`src/rtl/bus_arbiter_2to1.sv`:
```
// ---------------------------------------------------------------------------
// bus_arbiter_2to1
// Two masters share one req/ack/resp slave port. One eligible master is
// granted per cycle (round-robin or fixed m0 priority) and its request is
// forwarded combinationally. The ID of every accepted read is queued in an
// in-order routing FIFO, and each slave read response goes to the master
// at the FIFO head.
//
// Parameters:
//   ARB_MODE  "RR" round-robin, "FIXED" m0 always wins ties
//   RD_DEPTH  maximum outstanding reads (1..16)
// Ports:
//   clk_i, rst_i               clock, synchronous active-low reset
//   mN_req_i/we_i/addr_bi/be_bi/wdata_bi   master N request
//   mN_ack_o                   master N request accepted this cycle
//   mN_resp_o, mN_rdata_bo     master N read response
//   s_req_o/we_o/addr_bo/be_bo/wdata_bo    slave request (granted master)
//   s_ack_i, s_resp_i, s_rdata_bi          slave handshake / response
//   err_o                      sticky: response arrived with nothing queued
// ---------------------------------------------------------------------------
module bus_arbiter_2to1 #(
    parameter string ARB_MODE = "RR",
    parameter int    RD_DEPTH = 4
) (
    input  logic        clk_i,
    input  logic        rst_i,
    input  logic        m0_req_i,
    input  logic        m0_we_i,
    input  logic [31:0] m0_addr_bi,
    input  logic [3:0]  m0_be_bi,
    input  logic [31:0] m0_wdata_bi,
    output logic        m0_ack_o,
    output logic        m0_resp_o,
    output logic [31:0] m0_rdata_bo,
    input  logic        m1_req_i,
    input  logic        m1_we_i,
    input  logic [31:0] m1_addr_bi,
    input  logic [3:0]  m1_be_bi,
    input  logic [31:0] m1_wdata_bi,
    output logic        m1_ack_o,
    output logic        m1_resp_o,
    output logic [31:0] m1_rdata_bo,
    output logic        s_req_o,
    output logic        s_we_o,
    output logic [31:0] s_addr_bo,
    output logic [3:0]  s_be_bo,
    output logic [31:0] s_wdata_bo,
    input  logic        s_ack_i,
    input  logic        s_resp_i,
    input  logic [31:0] s_rdata_bi,
    output logic        err_o
);

    localparam int CW = $clog2(RD_DEPTH + 1);
    localparam int PW = (RD_DEPTH > 1) ? $clog2(RD_DEPTH) : 1;
    localparam logic [CW-1:0] DEPTH_C  = CW'(RD_DEPTH);
    localparam logic [PW-1:0] LAST_PTR = PW'(RD_DEPTH - 1);
    localparam bit FIXED_PRI = (ARB_MODE == "FIXED");

    logic [CW-1:0] count;
    logic [PW-1:0] wr_ptr, rd_ptr;
    logic          id_mem [RD_DEPTH];
    logic          last_grant;
    logic          err_q;

    logic room, elig0, elig1, gnt0, gnt1;
    logic accept, push, pop, head;

    // Fullness is judged on the count at the start of the cycle, so a pop
    // in the same cycle never unblocks a stalled read.
    assign room  = (count < DEPTH_C);
    assign elig0 = m0_req_i & (m0_we_i | room);
    assign elig1 = m1_req_i & (m1_we_i | room);

    // m0 wins when alone, under fixed priority, or when m1 had the last grant.
    assign gnt0 = elig0 & (~elig1 | FIXED_PRI | last_grant);
    assign gnt1 = elig1 & ~gnt0;

    always_comb begin
        s_req_o    = gnt0 | gnt1;
        s_we_o     = m0_we_i;
        s_addr_bo  = m0_addr_bi;
        s_be_bo    = m0_be_bi;
        s_wdata_bo = m0_wdata_bi;
        if (gnt1) begin
            s_we_o     = m1_we_i;
            s_addr_bo  = m1_addr_bi;
            s_be_bo    = m1_be_bi;
            s_wdata_bo = m1_wdata_bi;
        end
    end

    assign m0_ack_o = gnt0 & s_ack_i;
    assign m1_ack_o = gnt1 & s_ack_i;

    assign accept = s_req_o & s_ack_i;
    assign push   = accept & ~s_we_o;
    assign pop    = s_resp_i & (count != '0);
    assign head   = id_mem[rd_ptr];

    assign m0_resp_o   = pop & ~head;
    assign m1_resp_o   = pop & head;
    assign m0_rdata_bo = s_rdata_bi;
    assign m1_rdata_bo = s_rdata_bi;
    assign err_o       = err_q;

    // ID storage carries no reset; only entries between the pointers matter.
    always_ff @(posedge clk_i) begin
        if (push)
            id_mem[wr_ptr] <= gnt1;
    end

    always_ff @(posedge clk_i) begin
        if (!rst_i) begin
            count      <= '0;
            wr_ptr     <= '0;
            rd_ptr     <= '0;
            last_grant <= 1'b1;
            err_q      <= 1'b0;
        end else begin
            if (accept)
                last_grant <= gnt1;
            if (push)
                wr_ptr <= (wr_ptr == LAST_PTR) ? '0 : wr_ptr + 1'b1;
            if (pop)
                rd_ptr <= (rd_ptr == LAST_PTR) ? '0 : rd_ptr + 1'b1;
            case ({push, pop})
                2'b10:   count <= count + 1'b1;
                2'b01:   count <= count - 1'b1;
                default: count <= count;
            endcase
            if (s_resp_i && count == '0)
                err_q <= 1'b1;
        end
    end

endmodule

```
`config.mk`:
```
export PLATFORM = asap7
export DESIGN_NAME = bus_arbiter_2to1
export DESIGN_NICKNAME = d
export VERILOG_FILES = /design/src/rtl/bus_arbiter_2to1.sv
export SDC_FILE = /design/constraint.sdc
export NUM_CORES = 1
export LEC_CHECK = 0
export BUFFER_PORTS_ARGS = -buffer_cell BUFx2_ASAP7_75t_R
export CAP_MARGIN = 20
export CORE_ASPECT_RATIO = 0.5
export CORE_MARGIN = 1.5
export CORE_UTILIZATION = 37
export CORNER = BC
export CTS_CLUSTER_SIZE = 14
export DETAILED_ROUTE_END_ITERATION = 10
export PLACE_DENSITY_LB_ADDON = 0.15
export SYNTH_ARGS = -nofsm -noshare
export SYNTH_HDL_FRONTEND = slang
export SYNTH_SLANG_ARGS = --single-unit
export TNS_END_PERCENT = 1
```
`constraint.sdc`:
```
# times in ps, capacitances in fF
create_clock -name clk_i -period 340 [get_ports clk_i]
set_clock_uncertainty 10 [all_clocks]
set_input_delay 0 -clock clk_i [delete_from_list [all_inputs] [get_ports clk_i]]
set_output_delay 0 -clock clk_i [all_outputs]
set_load 2 [all_outputs]
```
Word-level counts from Yosys, hierarchy flattened
Memory sizes are Yosys's and may differ from the RTL's. A register that Yosys moved wholly into a read port is not among the register bits.
Index checks and enable logic that the tools add are counted.
- memories: 1
- memory bits (writable): 4
- bits in registers: 9
- word-level logic and storage cells: 49
- bitwise operators: 19
- $add $sub $neg: 4
- mux-type cells: 11
- $lt $le $gt $ge: 1
- eq/ne operators: 4
- reductions and logical operators: 4
- memories (name ; words ; bits a word ; read ports ; clocked after memory_dff ; write ports ; RTL line ; source):
    id_mem ; 4 ; 1 ; 1 ; 1 ; 1 ; 62 ; logic id_mem [RD_DEPTH];
- operator list (operator ; number):
    $mux W32 ; 2
    $and A1 B1 Y1 ; 11
    $mux W2 ; 4
    $eq A2 B2 Y1 const B ; 3
    $pmux W3 S2 ; 1
    $add A2 B1 Y2 const B ; 2
    $mux W4 ; 1
    $not A1 Y1 ; 4
    $or A1 B1 Y1 ; 4
    $add A3 B1 Y3 const B ; 1
    $logic_not A3 Y1 ; 1
    $lt A3 B3 Y1 const B ; 1
    $mux W1 ; 3
    $reduce_bool A3 Y1 ; 1
    $sub A3 B1 Y3 const B ; 1
    $eq A2 B1 Y1 const B ; 1
    $reduce_bool A2 Y1 ; 1
    $logic_and A1 B1 Y1 ; 1

Logic depth before layout (Yosys ltp)
- depth in word-level cells: 13
- gate-level depth with buffers: 8
- depth with buffers taken out: 6

Worst setup path after synthesis
OpenSTA, ideal clock, no wires.
- path kind: reg2reg
- start point: reg count[2]
- end point: reg wr_ptr[0]
- library setup time: 14.9 ps
- slack: 131.9 ps
- arrival: 183.2 ps
- path buffers: 2
- required time: 315.1 ps
- cell stages (with the launch flop): 8
- cells stage by stage: DFFHQNx1 BUFx6f OA21x2 AO21x1 BUFx6f AOI211x1 XNOR2x2 AND2x4
- longest elaborated chain between the ends: 11
- ends and longest elaborated chain (item ; RTL line ; source):
    start, declared ; 60 ; logic [CW-1:0] count;
    start signal, assigned ; 128 ; 2'b10: count <= count + 1'b1;
    start signal, assigned ; 129 ; 2'b01: count <= count - 1'b1;
    start signal, assigned ; 130 ; default: count <= count;
    $lt A3 B3 Y1 * ; 71 ; assign room = (count < DEPTH_C);
    $or A1 B1 Y1 ; 73 ; assign elig1 = m1_req_i & (m1_we_i | room);
    $and A1 B1 Y1 ; 73 ;
    $not A1 Y1 ; 76 ; assign gnt0 = elig0 & (~elig1 | FIXED_PRI | last_grant);
    $or A1 B1 Y1 ; 76 ;
    $and A1 B1 Y1 ; 76 ;
    $not A1 Y1 ; 77 ; assign gnt1 = elig1 & ~gnt0;
    $and A1 B1 Y1 ; 77 ;
    $or A1 B1 Y1 or $mux W1 (tied branches) ; 80, 85 ;
    $and A1 B1 Y1 or $not A1 Y1 (tied branches) ; 96, 97 ;
    $and A1 B1 Y1 * ; 97 ; assign push = accept & ~s_we_o;
    end signal, assigned ; 124 ; wr_ptr <= (wr_ptr == LAST_PTR) ? '0 : wr_ptr + 1'b1;
    end, declared ; 61 ; logic [PW-1:0] wr_ptr, rd_ptr;
Every way passes the cells marked *; elsewhere a longest branch is shown, timed or not.
A chain may end at the register's enable or synchronous reset.

Final worst setup path
- start point: reg count[2]
- end point: out s_addr_bo[9]
- longest elaborated chain between the ends: 9
- ends and longest elaborated chain (item ; RTL line ; source):
    $lt A3 B3 Y1 * ; 71 ;
    $or A1 B1 Y1 ; 73 ;
    $and A1 B1 Y1 ; 73 ;
    $not A1 Y1 ; 76 ;
    $or A1 B1 Y1 ; 76 ;
    $and A1 B1 Y1 ; 76 ;
    $not A1 Y1 ; 77 ;
    $and A1 B1 Y1 * ; 77 ;
    $mux W32 * ; 85 ; if (gnt1) begin
    end, declared ; 45 ; output logic [31:0] s_addr_bo,
Marks and branches as above.

==> key figures <==
Timing
  • Fin worst setup slack: around 71 ps
  • FMAX: 3720 MHz
  • Slew Limit Fails: 0
  • Rel. slew slack: 62.6%
  • Final min period: 269 ps
  • Setup tns final: 0 ps
  • Count of final setup violators: 0
  • Hold Violations, Final: 0
  • RSZ-0062 raised after global routing: no
  • Final period utilization: 79.0%
  • Worst-margin pin slew: 120 ps

Route
  • DRC: 0
  • Post-route ant nets: 0
  • TritonRoute pass-1 iters: 3
  • M2 WL: 387 µm
  • Vias: 3529
  • M4 routed WL: 131 µm
  • Via density: 6.45
  • Routed wire length: between 1000 and 1500 µm
  • 1st-iter DRT viols: 66
  • M3 WL post-DR: 492 µm
  • DR WL/cell: 2.28 µm

Synthesis
  • Synth top area cells: AO21x1 22%, AND2x2 21%, BUFx2 19%, DFFHQNx1 14%, AND3x1 2.0%
  • Net Count, Synth: 490
  • Post-Synthesis Cells: 314
  • Avg Inst Size Synth: 0.0966 µm²
  • Distinct cells, synth: 28
  • Syn Std Cell Area: 30.3 µm²
  • Top-area cell type share of the netlist area: 22.2%
  • Sequential element share of the synthesized area: 14.4%
  • Leading area contributor after synthesis: AO21x1
  • Flops & latches, synth: 15
  • Synth Warn #: 1

Power
  • Flop pwr share: between 20% and 30%
  • Pwr dens: 8160 nW/µm²
  • Clock network power share: 12.5%
  • Switch share: 35.8%
  • Net Sw Power: between 0.1 and 0.15 mW
  • Comb power frac: 62.0%
  • Worst vdd ir: 3040 µV
  • Leakage: 29.2 nW
  • Pint: roughly 0.24 mW

Cells and area
  • Reg area: 4.37 µm²
  • Area growth syn-to-layout: 49.6%
  • Area of the multi-input gates: 19.2 µm²
  • Fill cell count: approximately 460
  • Design area: 45.4 µm²
  • Ant. Diodes: 0
  • Fraction of layout cells with a size suffix above 1: between 70% and 80%
  • Nets@finish: 678

Setup path
  • Critical path peak fanout: 22
  • Worst path top cell family by delay: compound AO/OA/AOI/OAI gates
  • Worst stage delay on the critical path: 58 ps
  • Crit path kind: flop to output pin
  • Element type at the critical path start: flop
  • FF-to-FF setup slack: 111 ps
  • Cell Chain, Critical Path: OA21x2 -> AOI21x1 -> BUFx3 -> AND2x2 -> AO21x1 -> BUFx2
  • Slowest CP cell: DFFHQNx1
  • Critical Path RT: 330 ps
  • Arrival @ worst endpoint: 259 ps
  • CP Capture Type: output pin
  • Worst Path Buf+Inv: 2

Clock tree
  • Cts repair resizes: 0
  • H-tree levels: 1
  • CTS tree: done
  • Clock tree buffer depth: 2
  • Root Buffer: BUFx4
  • Later-pin clock latency in the skew report: between 30 and 40 ps
  • CTS Buf Count: 3
  • # hold bufs at CTS: 42
  • TritonCTS sink count: 15
  • Post-CTS Setup Repair Bufs: 0
  • Clock slew at reported path FFs: 14 ps

Status
  • Status: finished, final reports clean

Placement
  • HPWL after DPL: 967 µm
  • GPL Wtd Cong: 0.611
  • Pre-CTS setup slack: between 100 and 150 ps
  • Port bufs: roughly 220
  • Post-DP Area: 41.9 µm²

GRT
  • First-pass GRT wire length: 1810 µm
  • Largest net degree at the start of global routing: 51
  • GRT Total Usage: 9.56%
  • Vias in the first global route: 3557
  • GR Overflow Total: 0

Floorplanning
  • Die Span X: 15.8 µm
  • Die ar.: 149 µm²
  • Core area: 79.1 µm²
  • Site Rows: 23
  • Die H: 9.40 µm
  • Initial Util: 38.3%
  • Io pins: 315

Flow run
  • Max cap viols: 0

Min path
  • Worst Hold Class: primary input to output pin
[power groups by stage]
stage	Sequential, mW	Combinational, mW	Clock (mW)
2_1_floorplan	0.0952	0.152	0
3_3_place_gp	0.0967	0.209	0
3_5_place_dp	0.0963	0.209	0
4_1_cts	0.0942	0.232	0.0467
5_1_grt	0.0949	0.240	0.0483
6_report	0.0942	0.230	0.0463
[per-stage QoR]
step | hold slack [ps] | total power, mW | utilization (%) | std cells
floorplan | -2.30 | 0.248 | - | 314
global placement | -9.94 | 0.306 | 53.0 | 501
detailed placement | -9.94 | 0.306 | 53.0 | 501
CTS | 5.84 | 0.373 | 57.3 | 547
global route | 6.24 | 0.383 | 57.3 | 547
finish | 5.77 | 0.370 | 57.3 | 547
[worst paths after layout]
kind	start	endpoint	cells past startpoint
worst min register to register	id_mem[2]	id_mem[2]	1
worst max-delay path	count[2]	s_addr_bo[9]	6
worst max register to register	count[2]	last_grant	5
worst min-delay path	s_rdata_bi[6]	m1_rdata_bo[6]	1
[per-layer routing]
layer,part of all wire [%],vias up,global-route usage [%]
M1,-,1357,-
M2,31,1571,17.0
M3,39,376,17.2
M4,11,223,3.94
M5,19,2,9.55
M6,0,0,0
M7,0,-,0
[Yosys cell counts, drive strengths merged]
cell    instances
NAND2           3
INV            14
AND5            3
AO221           1
DFFHQN         15
OR3             2
OA211           2
AND2           76
OR4             2
AOI21           5
AND3            7
AO21           78
XNOR2           3
AOI211          2
AO22            1
OAI21           3
OR2             2
NOR2            2
BUF            81
AND4            4
AO211           1
XOR2            1
OA21            6
[cells in the final DEF (no fill, tap or decap), types with 3 or more instances in the layout]
cell type,synthesis,final
BUFx2,79,261
AO21x1,77,77
AND2x2,74,74
DFFHQNx1,15,15
INVx1,12,12
AND3x1,7,7
OA21x2,6,6
AOI21x1,5,5
AND4x1,4,4
OAI21x1,3,3
NAND2x1,3,3
AND5x1,3,3
XNOR2x2,3,3
BUFx4,0,3
BUFx3,0,3
[area by class of cell]
class                   instances  area share, %
clock buffers                   4          0.836
inverters                      14           1.45
multi-input cells             204           42.4
flip-flops and latches         15           9.64
well taps                      46           2.96
repair buffers                264           42.7
[cell families after synthesis]
logic type      synth area share [%]
xor+xnor                        2.12
compound gates                  31.3
simple gates                    30.1
flops                           14.4
buf+inv                         22.1
No activity file was read; power rests on OpenSTA's default activity.
